<file path="src/rtl/pipe_pkg.sv">
// Shared definitions for the elastic pipeline register: default payload width
// and the occupancy counter width helper.
package pipe_pkg;

   localparam int DEFAULT_WIDTH = 32;

   // Bits needed to count 0..depth valid stages inclusive.
   function automatic int occ_width(input int depth);
      return $clog2(depth + 1);
   endfunction

endpackage

</file>
<file path="src/rtl/pipe_elastic_slot.sv">
// One stage of the elastic pipeline: a valid bit and payload register that load
// from their source when the stage is allowed to advance.
module pipe_elastic_slot
   import pipe_pkg::*;
#(
   parameter int WIDTH      = DEFAULT_WIDTH,
   parameter bit CLEAR_DATA = 1'b1
) (
   input  logic             clk,
   input  logic             reset,
   input  logic             flush,
   input  logic             adv,
   input  logic             src_valid,
   input  logic [WIDTH-1:0] src_data,
   output logic             valid,
   output logic [WIDTH-1:0] data
);

   // Reset beats flush, which beats a normal advance; payload only moves with a valid source.
   always_ff @(posedge clk) begin
      if (reset) begin
         valid <= 1'b0;
         data  <= '0;
      end else if (flush) begin
         valid <= 1'b0;
         if (CLEAR_DATA) begin
            data <= '0;
         end
      end else if (adv) begin
         valid <= src_valid;
         if (src_valid) begin
            data <= src_data;
         end
      end
   end

endmodule

</file>
<file path="src/rtl/pipe_elastic.sv">
// DEPTH-stage elastic pipeline with per-stage backpressure, bubble collapse,
// single-cycle flush and occupancy reporting.
module pipe_elastic
   import pipe_pkg::*;
#(
   parameter int WIDTH      = DEFAULT_WIDTH,
   parameter int DEPTH      = 2,
   parameter bit CLEAR_DATA = 1'b1
) (
   input  logic                          clk,
   input  logic                          reset,
   input  logic                          flush,
   input  logic                          in_valid,
   output logic                          in_ready,
   input  logic [WIDTH-1:0]              in_data,
   output logic                          out_valid,
   input  logic                          out_ready,
   output logic [WIDTH-1:0]              out_data,
   output logic [occ_width(DEPTH)-1:0]   occupancy
);

   localparam int OCC_W = occ_width(DEPTH);

   logic [DEPTH-1:0] v;
   logic [WIDTH-1:0] d [DEPTH];
   logic [DEPTH:0]   adv;
   logic [OCC_W-1:0] count;

   // A stage may load when it is empty or the stage ahead of it is moving.
   always_comb begin
      adv[DEPTH] = out_ready;
      for (int i = DEPTH - 1; i >= 0; i--) begin
         adv[i] = ~v[i] | adv[i+1];
      end
   end

   for (genvar i = 0; i < DEPTH; i++) begin : g_stage
      logic             src_valid;
      logic [WIDTH-1:0] src_data;

      if (i == 0) begin : g_head
         assign src_valid = in_valid;
         assign src_data  = in_data;
      end else begin : g_body
         assign src_valid = v[i-1];
         assign src_data  = d[i-1];
      end

      pipe_elastic_slot #(
         .WIDTH      (WIDTH),
         .CLEAR_DATA (CLEAR_DATA)
      ) u_slot (
         .clk       (clk),
         .reset     (reset),
         .flush     (flush),
         .adv       (adv[i]),
         .src_valid (src_valid),
         .src_data  (src_data),
         .valid     (v[i]),
         .data      (d[i])
      );
   end

   // Occupancy reflects registered state only, not this cycle's input.
   always_comb begin
      count = '0;
      for (int i = 0; i < DEPTH; i++) begin
         count = count + OCC_W'(v[i]);
      end
   end

   assign in_ready  = adv[0] & ~flush;
   assign out_valid = v[DEPTH-1] & ~flush;
   assign out_data  = d[DEPTH-1];
   assign occupancy = count;

endmodule

</file>
<file path="config.mk">
export PLATFORM = ihp-sg13g2
export DESIGN_NAME = pipe_elastic
export DESIGN_NICKNAME = d
export VERILOG_FILES = /design/src/rtl/pipe_pkg.sv /design/src/rtl/pipe_elastic_slot.sv /design/src/rtl/pipe_elastic.sv
export SDC_FILE = /design/constraint.sdc
export NUM_CORES = 1
export LEC_CHECK = 0
export BUFFER_PORTS_ARGS = -buffer_cell sg13g2_buf_1
export CORE_ASPECT_RATIO = 0.7
export CORE_UTILIZATION = 35
export DETAILED_ROUTE_END_ITERATION = 6
export GPL_TIMING_DRIVEN = 0
export PLACE_DENSITY = 0.67
export RECOVER_POWER = 100
export SYNTH_ARGS = -nofsm -noshare
export SYNTH_HDL_FRONTEND = slang
export SYNTH_SLANG_ARGS = --single-unit
</file>
<file path="constraint.sdc">
create_clock -name clk -period 1.15 [get_ports clk]
set_input_delay 0.115 -clock clk [delete_from_list [all_inputs] [get_ports clk]]
set_output_delay 0.115 -clock clk [all_outputs]
set_load 0.05 [all_outputs]
</file>
==> flow_metrics.py, run 1 <==
metrics = {
    "outcome": {
        "status": "finished, violations left",
        "violations": "max-fanout violations",
    },
    "pwr": {
        "comb_power_share_pct": 4.8,
        "vdd_drop_max_mv": 12.47,
        "leakage_nw": 487.2,
        "power_switching_mw": 1.060,
        "sequentialPowerShare_pct": 49.0,
        "p_clk_share_pct": 46.2,
        "p_sw_share_pct": 16.36,
        "total_power_mw": 6.478,
        "internal_power_mw": 5.418,
        "p_per_area_mw_per_mm2": 789.2,
    },
    "yosys": {
        "yosys-top-cells-area": "dfrbpq_1 59%, o21ai_1 11%, nand4_1 6.4%",
        "synthTopCellsByCount": "66 x dfrbpq_1, 65 x o21ai_1, 33 x a21oi_1",
        "ys_seq_elements": 66,
        "synth_area_sq_mm": 0.005478,
        "synth_cells": 312,
        "yosysSeqAreaShare_pct": 59.03,
        "avgSynthCellArea_sq_um": 17.56,
        "yosys_warnings": 1,
        "yosysTopAreaCellShare_pct": 59.03,
        "synth_cell_types": 19,
        "synth_top_area_cell": "dfrbpq_1",
        "synth.most_common_cell": "dfrbpq_1",
        "synth_ff_type": "dfrbpq_1",
    },
    "detailed_routing": {
        "wl_per_cell_um": 24.50,
        "viasPerCell": 5.327,
        "finalWirelength_um": 13350,
        "drt_pass1_iterations": 4,
        "drt_iter0_markers": 160,
        "final_antenna_net_count": 0,
        "num_vias": 2903,
        "route.detailed.drc": 0,
    },
    "final_layout": {
        "syn_to_final_growth_pct": 49.85,
        "final_util_pct": 54.05,
        "final_layout_size_suffix_gt1_share_pct": 8.440,
        "diodes": 0,
        "nets": 570,
    },
    "setup_path": {
        "crit_required_ns": 1.03,
        "reg2reg_slack_ns": 0.06,
        "crit_type": "flip-flop to output pin",
        "cp-end-kind": "output pin",
        "crit_fanout": 6,
        "crit_start": "g_stage[0].u_slot.valid",
        "r2r-end": "g_stage[1].u_slot.data[8]",
        "r2r_start": "g_stage[1].u_slot.valid",
        "rr_worst_depth": 6,
        "critPathLaunchType": "flip-flop",
        "cp.arrival_ns": 1.00,
    },
    "cts": {
        "cts_buffers": 17,
        "htreeDepth": 4,
        "clkSinkCount": 66,
        "path_clk_slew_ns": 0.03,
        "cts_tree": "done",
        "clk_latency_ns": 0.30,
        "clockBufferDepth": 2,
        "cts_root_buffer": "buf_8",
    },
    "global_route": {
        "grt_pass1_wl_um": 20710,
        "grt_max_degree": 17,
        "grtUsageTotal_pct": 7.200,
        "grt_pass1_vias": 3204,
        "overflow": 0,
        "antenna_found_initial": 0,
    },
    "timing": {
        "worstMarginPinSlew_ns": 0.2440,
        "fmax_mhz": 894.7,
        "period_share_pct": 97.19,
        "rsz0062_at_grt": "true",
        "period_minus_slack_ns": 1.118,
        "fin_tns_setup_ns": 0,
        "clock-skew-final_ns": 0.01969,
        "worst_hold_slack_ns": 0.005961,
        "drv_slew": 0,
        "setup_violations": 0,
        "drv_fanout": 1,
        "slew_headroom_pct": 90.27,
        "hold_violations": 0,
    },
    "floorplanning": {
        "die_h_um": 139.7,
        "fp.dieArea_sq_mm": 0.02577,
        "io_pins": 73,
        "n_tap_cell": 0,
        "start_util_pct": 36.07,
        "rows": 27,
        "core_sq_mm": 0.01519,
        "die_w_um": 184.5,
    },
    "place": {
        "io_buffers": 71,
        "dp_hpwl_um": 10320,
        "gp_congestion": 0.5234,
    },
    "min_path": {
        "whs_endpoint": "g_stage[0].u_slot.data[18]",
        "hold_path.class": "primary input to flip-flop",
        "hold_depth": 3,
        "hp-start": "in_data[18]",
    },
    "run": {
        "cap_violations": 0,
    },
}
[metrics by stage]
stage | worst slack (ns) | std cells | area (sq um)
3_5_place_dp | -0.1943 | 480 | 6697
3_3_place_gp | 0.04530 | 448 | 6465
4_1_cts | 0.003298 | 539 | 8060
6_report | 0.03228 | 545 | 8208
5_1_grt | -0.04963 | 545 | 8208
2_1_floorplan | 0.1036 | 377 | 5949
[per-layer routing]
layer   vias to the layer above  wire length, um  part of all wire, %  global-route usage (%)
Metal2                     1304             6957                   52                   17.29
Metal3                       45             6147                   46                   12.03
Metal1                     1552                -                    -                       -
Metal5                        -                6                0.045                       0
Metal4                        2              239                  1.8                       0
[sequential cells by signal, indices dropped and copies added (netlist names)]
signal	count
g_stage.u_slot.data	64
g_stage.u_slot.valid	2
[critical path, stage by stage, from the launching register on]
cell	delay (ns)
dfrbpq_2	0.19
buf_8	0.08
nand3b_1	0.08
buf_4	0.10
buf_8	0.07
nor2b_2	0.08
buf_8	0.09
[cells by family (layout without fill, tap and decap cells)]
kind of cell | after synthesis | count (layout) | share of synthesized area (%)
other cells | 1 | 66 | 0.1325
buf+inv | 41 | 209 | 6.923
xor+xnor | 1 | 1 | 0.2650
flops | 66 | 66 | 59.03
simple gates | 105 | 105 | 17.42
compound gates | 98 | 98 | 16.23
[cells in the final DEF (no fill, tap or decap)]
cell | Yosys | routed
and2_1 | 2 | 2
dfrbpq_2 | 0 | 2
nor2b_2 | 0 | 1
nand2b_1 | 1 | 1
nand4_1 | 32 | 32
or2_1 | 1 | 1
nand2_1 | 32 | 32
dlygate4sd3_1 | 0 | 28
a21oi_1 | 33 | 33
nor2b_1 | 3 | 2
buf_1 | 28 | 121
o21ai_1 | 65 | 65
buf_8 | 4 | 12
buf_2 | 4 | 10
nor2_1 | 1 | 1
inv_1 | 3 | 17
buf_16 | 0 | 17
nand3b_1 | 1 | 1
tiehi | 1 | 66
xor2_1 | 1 | 1
nand3_1 | 32 | 32
buf_4 | 2 | 4
dfrbpq_1 | 66 | 64
[power groups by stage]
stage / sequential (mW) / combinational, mW / clock [mW]
3_5_place_dp: 3.20 / 0.228 / 0
3_3_place_gp: 3.20 / 0.204 / 0
2_1_floorplan: 3.20 / 0.131 / 0
5_1_grt: 3.17 / 0.346 / 3.17
6_report: 3.17 / 0.313 / 2.99
4_1_cts: 3.17 / 0.294 / 3.03
[how the worst max path moves through the flow]
stage                                      end  slack (ns)  cells past startpoint
global placement                      in_ready        0.05                      6
detailed placement  g_stage[0].u_slot.data[26]       -0.19                      9
CTS                  g_stage[0].u_slot.data[3]       0.003                      8
global route                          in_ready       -0.05                      6
floorplan                             in_ready        0.10                      5
finish                                in_ready        0.03                      6
[repair_timing]
| item | CTS | global route |
|---|---|---|
| hold buffers | 26 | 2 |
| setup buffers | 3 | 5 |
| hold endpoints to repair | 26 | 2 |
| pin swaps | 0 | 2 |
| resized for setup | 25 | 16 |
| setup endpoints to repair | 56 | 44 |
[area by class of cell]
| cell class | count | area (sq um) |
|---|---|---|
| Fill cell | 870 | 6978 |
| Tie cell | 66 | 479.0 |
| Inverter | 3 | 16.33 |
| Sequential cell | 66 | 3237 |
| Clock buffer | 17 | 749.3 |
| Buffer | 36 | 361.1 |
| Timing Repair Buffer | 139 | 1428 |
| Clock inverter | 14 | 76.20 |
| Multi-Input combinational cell | 204 | 1862 |
(Power assumes the default switching activity.)
==> inputs of run 2 (changes only) <==
==> constraint.sdc (replaced) <==
create_clock -name clk -period 1.15 [get_ports clk]
set_input_delay 0.23 -clock clk [delete_from_list [all_inputs] [get_ports clk]]
set_output_delay 0.23 -clock clk [all_outputs]
set_load 0.05 [all_outputs]
==> run 2 against run 1 <==
Wire length increased by 2.1%. Via count decreased by 2.4%. Non-clock buffer count decreased by 23. The run ends with max-fanout violations, negative setup slack unresolved. Worst hold slack improved by 0.095 ns. Worst setup slack got worse by 0.11 ns. Design area decreased by 4.6%. Die area unchanged. Largest power group unchanged. Critical path depth decreased by 1. Sequential power about the same. Register-to-register slack got worse by 0.02 ns. Largest cell class unchanged. Clock power about the same.
==> flow_metrics.py, run 2 (synthesis results as in run 1) <==
metrics = {
    "outcome": {
        "status": "finished, violations left",
        "violations": "max-fanout violations, negative setup slack",
    },
    "floorplanning": {
        "die_h_um": 139.7,
        "rows": 27,
        "start_util_pct": 36.07,
        "fp.dieArea_sq_mm": 0.02577,
        "die_w_um": 184.5,
        "core_sq_mm": 0.01519,
        "io_pins": 73,
        "n_tap_cell": 0,
    },
    "final_layout": {
        "reg_top3": "g_stage.u_slot.data: 64 flops, g_stage.u_slot.valid: 2 flops",
        "layout_commonest_cell": "buf_1",
        "fin_area_sq_mm": 0.007829,
        "final_util_pct": 51.55,
        "nets": 547,
        "fin_cells": 522,
        "final_cell_mix": "113 x buf_1, 66 x tiehi, 65 x o21ai_1, 64 x dfrbpq_1, 33 x a21oi_1",
        "diodes": 0,
        "syn_to_final_growth_pct": 42.93,
        "largest_register_ff_count": 64,
        "regMostFlops": "g_stage.u_slot.data",
        "final_layout_size_suffix_gt1_share_pct": 11.49,
    },
    "setup_path": {
        "cp-end-kind": "output pin",
        "crit_fanout": 6,
        "crit_type": "flip-flop to output pin",
        "cp.arrival_ns": 1.00,
        "cpPeakStageDelay_ns": 0.22,
        "timing.critical_path.cells": "nand3b_1, buf_4, buf_8, nor2b_2, buf_8",
        "crit_required_ns": 0.92,
        "crit_start": "g_stage[1].u_slot.valid",
        "cpMaxStageDelayCell": "dfrbpq_2",
        "crit_top_cell": "buf_8",
        "r2r_start": "g_stage[1].u_slot.valid",
        "critPathLaunchType": "flip-flop",
    },
    "global_route": {
        "grtUsageTotal_pct": 7.311,
        "grt_pass1_vias": 3076,
        "antenna_found_initial": 0,
        "grt_pass1_wl_um": 20700,
        "grt_max_degree": 17,
        "overflow": 0,
    },
    "pwr": {
        "total_power_mw": 6.425,
        "vdd_drop_max_mv": 41.16,
        "p_per_area_mw_per_mm2": 820.7,
        "leakage_nw": 507.6,
    },
    "cts": {
        "cts_buffers": 17,
        "path_clk_slew_ns": 0.03,
        "cts_tree": "done",
        "cts_root_buffer": "buf_8",
        "clk_latency_ns": 0.30,
        "htreeDepth": 4,
        "clkSinkCount": 66,
        "clockBufferDepth": 2,
    },
    "detailed_routing": {
        "finalWirelength_um": 13630,
        "viasPerCell": 5.425,
        "drt_pass1_iterations": 4,
        "num_vias": 2832,
        "wl_per_cell_um": 26.11,
        "final_antenna_net_count": 0,
        "route.detailed.drc": 0,
        "drt_iter0_markers": 133,
    },
    "place": {
        "dp_hpwl_um": 10550,
        "io_buffers": 71,
        "gp_congestion": 0.5080,
        "placed_cells": 480,
        "place_area_sq_mm": 0.006701,
        "dp_slack_ns": -0.3462,
    },
    "min_path": {
        "hp-start": "in_data[0]",
        "hold_path.class": "primary input to flip-flop",
    },
    "timing": {
        "period_minus_slack_ns": 1.230,
        "period_share_pct": 107.0,
        "setup_violations": 3,
        "fmax_mhz": 812.8,
        "hold_violations": 0,
        "slew_headroom_pct": 90.03,
        "setup_slack_ns": -0.08026,
        "drv_slew": 0,
        "drv_fanout": 1,
        "clock-skew-final_ns": 0.01403,
        "rsz0062_at_grt": "true",
        "worstMarginPinSlew_ns": 0.2499,
    },
    "run": {
        "cap_violations": 0,
    },
}
-- run 2: changes by cell type in the layout (fill, tap and decap cells not counted) --
cell	previous run	this run
inv_2	0	1
inv_1	17	16
buf_4	4	7
dlygate4sd3_1	28	0
buf_2	10	20
buf_1	121	113
-- run 2: final cells by class --
| cell class | instances | area, sq um |
|---|---|---|
| Sequential cell | 66 | 3237 |
| Tie cell | 66 | 479.0 |
| Timing Repair Buffer | 116 | 1043 |
| Inverter | 3 | 18.14 |
| Buffer | 36 | 364.7 |
| Clock inverter | 14 | 76.20 |
| Clock buffer | 17 | 749.3 |
| Fill cell | 865 | 7357 |
| Multi-Input combinational cell | 204 | 1862 |
-- run 2: per-layer routing --
layer / track usage [%] / vias up / wire, um
Metal4: 0 / 0 / 111
Metal3: 12.50 / 39 / 6275
Metal2: 17.19 / 1276 / 7242
Metal1: - / 1517 / -
Metal5: 0 / - / 0
-- run 2: timing repair --
action,CTS,global route
setup buffers,6,9
hold buffers,0,0
setup endpoints to repair,58,56
resized for setup,42,23
pin swaps,0,4
-- run 2: critical path: cells and delay by family, from the launching register on --
| kind | cells | cell delay (ns) |
|---|---|---|
| buffers and inverters | 3 | 0.28 |
| flip-flops | 1 | 0.22 |
| AND/OR/NAND/NOR | 2 | 0.21 |
-- run 2: where the power goes --
part / switching, mW / total, mW / internal (mW)
clock: 0.870 / 2.99 / 2.12
combinational: 0.166 / 0.267 / 0.101
sequential: 0.0138 / 3.17 / 3.16
-- run 2: per-stage QoR --
stage | hold WS [ns] | setup TNS [ns]
after global routing | 0.07234 | -0.3549
after CTS | 0.09015 | -3.281
after floorplan | 0.2722 | 0
after global placement | 0.2815 | -0.1702
after detailed placement | 0.2864 | -8.802
final | 0.1011 | -0.1492
-- run 2: final timing paths --
check                                                  end  slack, ns  depth (start not counted)
worst min register to register   g_stage[0].u_slot.data[6]       0.29                          2
worst min-delay path             g_stage[0].u_slot.data[0]       0.10                          3
worst max register to register  g_stage[0].u_slot.data[27]       0.04                          8
worst max-delay path                              in_ready      -0.08                          5
==> inputs of run 3 (changes only) <==
BUFFER_PORTS_ARGS = -buffer_cell sg13g2_buf_2   (was -buffer_cell sg13g2_buf_1)
CELL_PAD_IN_SITES_DETAIL_PLACEMENT = 0   (was not set)
CELL_PAD_IN_SITES_GLOBAL_PLACEMENT = 1   (was not set)
PLACE_DENSITY = 0.79   (was 0.67)
clock period = 1.2 ns   (was 1.15 ns; I/O delays follow)
==> run 3 against run 2 <==
Largest power group unchanged. Critical endpoint unchanged. Largest cell class unchanged. Sequential share of layout area is 0.44 points higher. Worst setup slack better by 0.10 ns. Non-clock buffer count is 5 lower. First-iteration DRC count is 34% higher. Combinational power is 6% lower. Core utilization is 0.54 points lower. Cell count is 0.96% lower. Via count is 2.2% lower. Sequential power is 4% lower. The flow finishes with violations (max-fanout violations). Worst hold slack better by 0.017 ns. Global-route usage is 0.45 points lower.
==> flow_metrics.py, run 3 (synthesis results as in run 1) <==
metrics = {
    "setup_path": {
        "cpMaxStageDelayCell": "dfrbpq_2",
        "crit_required_ns": 0.96,
        "crit_top_cell": "buf_8",
        "crit_type": "flip-flop to output pin",
        "cp-end-kind": "output pin",
        "crit_fanout": 6,
        "critPathLaunchType": "flip-flop",
        "cp.arrival_ns": 0.94,
        "timing.critical_path.cells": "nand3b_1, buf_4, buf_8, nor2b_2, buf_8",
        "cpPeakStageDelay_ns": 0.22,
    },
    "global_route": {
        "grt_pass1_wl_um": 19480,
        "antenna_found_initial": 0,
        "grt_pass1_vias": 2995,
        "grtUsageTotal_pct": 6.859,
        "grt_max_degree": 17,
        "overflow": 0,
    },
    "floorplanning": {
        "fp.dieArea_sq_mm": 0.02577,
        "n_tap_cell": 0,
        "core_sq_mm": 0.01519,
        "io_pins": 73,
        "start_util_pct": 36.07,
        "die_w_um": 184.5,
        "rows": 27,
        "die_h_um": 139.7,
    },
    "final_layout": {
        "multi_input_area_sq_mm": 0.001862,
        "fin_area_sq_mm": 0.007747,
        "regArea_sq_mm": 0.003237,
        "final_layout_size_suffix_gt1_share_pct": 15.09,
        "diodes": 0,
        "largest_register_ff_count": 64,
        "layout_commonest_cell": "buf_1",
        "syn_to_final_growth_pct": 41.44,
        "nets": 542,
        "fillers": 899,
        "final_util_pct": 51.02,
        "reg_top3": "g_stage.u_slot.data: 64 flops, g_stage.u_slot.valid: 2 flops",
        "regMostFlops": "g_stage.u_slot.data",
        "final_cell_mix": "89 x buf_1, 66 x tiehi, 65 x o21ai_1, 64 x dfrbpq_1, 45 x buf_2",
    },
    "timing": {
        "hold_violations": 0,
        "fin_tns_setup_ns": 0,
        "period_share_pct": 98.33,
        "drv_slew": 0,
        "worstMarginPinSlew_ns": 0.2570,
        "setup_violations": 0,
        "rsz0062_at_grt": "true",
        "period_minus_slack_ns": 1.180,
        "fmax_mhz": 847.4,
        "drv_fanout": 1,
        "clock-skew-final_ns": 0.002882,
        "slew_headroom_pct": 89.75,
    },
    "outcome": {
        "violations": "max-fanout violations",
        "status": "finished, violations left",
    },
    "detailed_routing": {
        "wl_per_cell_um": 24.73,
        "drt_pass1_iterations": 4,
        "route.detailed.drc": 0,
        "wl_metal3_um": 6030,
        "finalWirelength_um": 12790,
        "final_antenna_net_count": 0,
        "viasPerCell": 5.358,
        "wl_metal4_um": 211,
        "num_vias": 2770,
        "wl_metal2_um": 6545,
        "drt_iter0_markers": 178,
    },
    "cts": {
        "clk_latency_ns": 0.29,
        "cts_buffers": 17,
        "clockBufferDepth": 2,
        "cts_root_buffer": "buf_8",
        "clkSinkCount": 66,
        "cts_tree": "done",
        "path_clk_slew_ns": 0.03,
        "htreeDepth": 4,
    },
    "place": {
        "io_buffers": 71,
        "gp_congestion": 0.4973,
        "place_area_sq_mm": 0.006826,
        "dp_hpwl_um": 10080,
    },
    "pwr": {
        "vdd_drop_max_mv": 10.90,
        "leakage_nw": 504.9,
        "p_per_area_mw_per_mm2": 791.6,
        "total_power_mw": 6.133,
    },
    "min_path": {
        "hold_path.class": "primary input to flip-flop",
    },
    "run": {
        "cap_violations": 0,
    },
}
## run 3: cell types whose count changed in the layout (fill, tap and decap cells not counted), sizes merged
cell  previous run  this run
buf            169       164
## run 3: repair_timing
action,in CTS,in global routing
gates resized for setup,22,11
endpoints found under the setup margin,35,53
endpoints found under the hold margin,0,0
pin swaps,0,2
setup buffers,5,3
hold buffers,0,0
## run 3: cell type report
cell class | count | share of cell area (%)
tie cells | 66 | 6.183
plain buffers | 37 | 4.567
inverters | 3 | 0.2108
repair buffers | 110 | 12.58
clock inverters | 14 | 0.9836
flip-flops and latches | 66 | 41.78
multi-input cells | 204 | 24.03
clock buffers | 17 | 9.672
## run 3: worst max-delay path, delay by kind of cell, from the launching register on
kind,cells,cell delay [ns]
AND/OR/NAND/NOR,2,0.18
buffers and inverters,3,0.25
flip-flops,1,0.22
## run 3: report_power, final
part	switching [mW]	internal (mW)
Combinational	0.155	0.0953
Clock	0.815	2.03
Sequential	0.0137	3.03
Total	0.984	5.15
## run 3: layer usage
metal   global-route usage [%]  vias up  share of wire [%]
Metal2                   15.99     1225                 51
Metal3                   11.84       47                 47
Metal5                       0        -                  0
Metal4                       0        0                1.7
Metal1                       -     1498                  -
## run 3: worst paths after layout
kind,slack (ns),depth (start not counted),endpoint,from
setup / recovery,0.02,5,in_ready,g_stage[1].u_slot.valid
hold / removal,0.12,3,g_stage[0].u_slot.data[8],in_data[8]
setup reg to reg,0.04,8,g_stage[0].u_slot.data[5],g_stage[1].u_slot.valid
hold reg to reg,0.29,2,g_stage[0].u_slot.data[9],g_stage[0].u_slot.data[9]
## run 3: stage by stage
step	setup WS, ns	hold WS, ns	cells
after floorplan	0.01748	0.2722	377
after global placement	-0.04283	0.2832	448
after detailed placement	-0.1495	0.2871	480
after CTS	-0.02986	0.1078	515
after global routing	-0.04245	0.1072	517
final	0.01998	0.1179	517
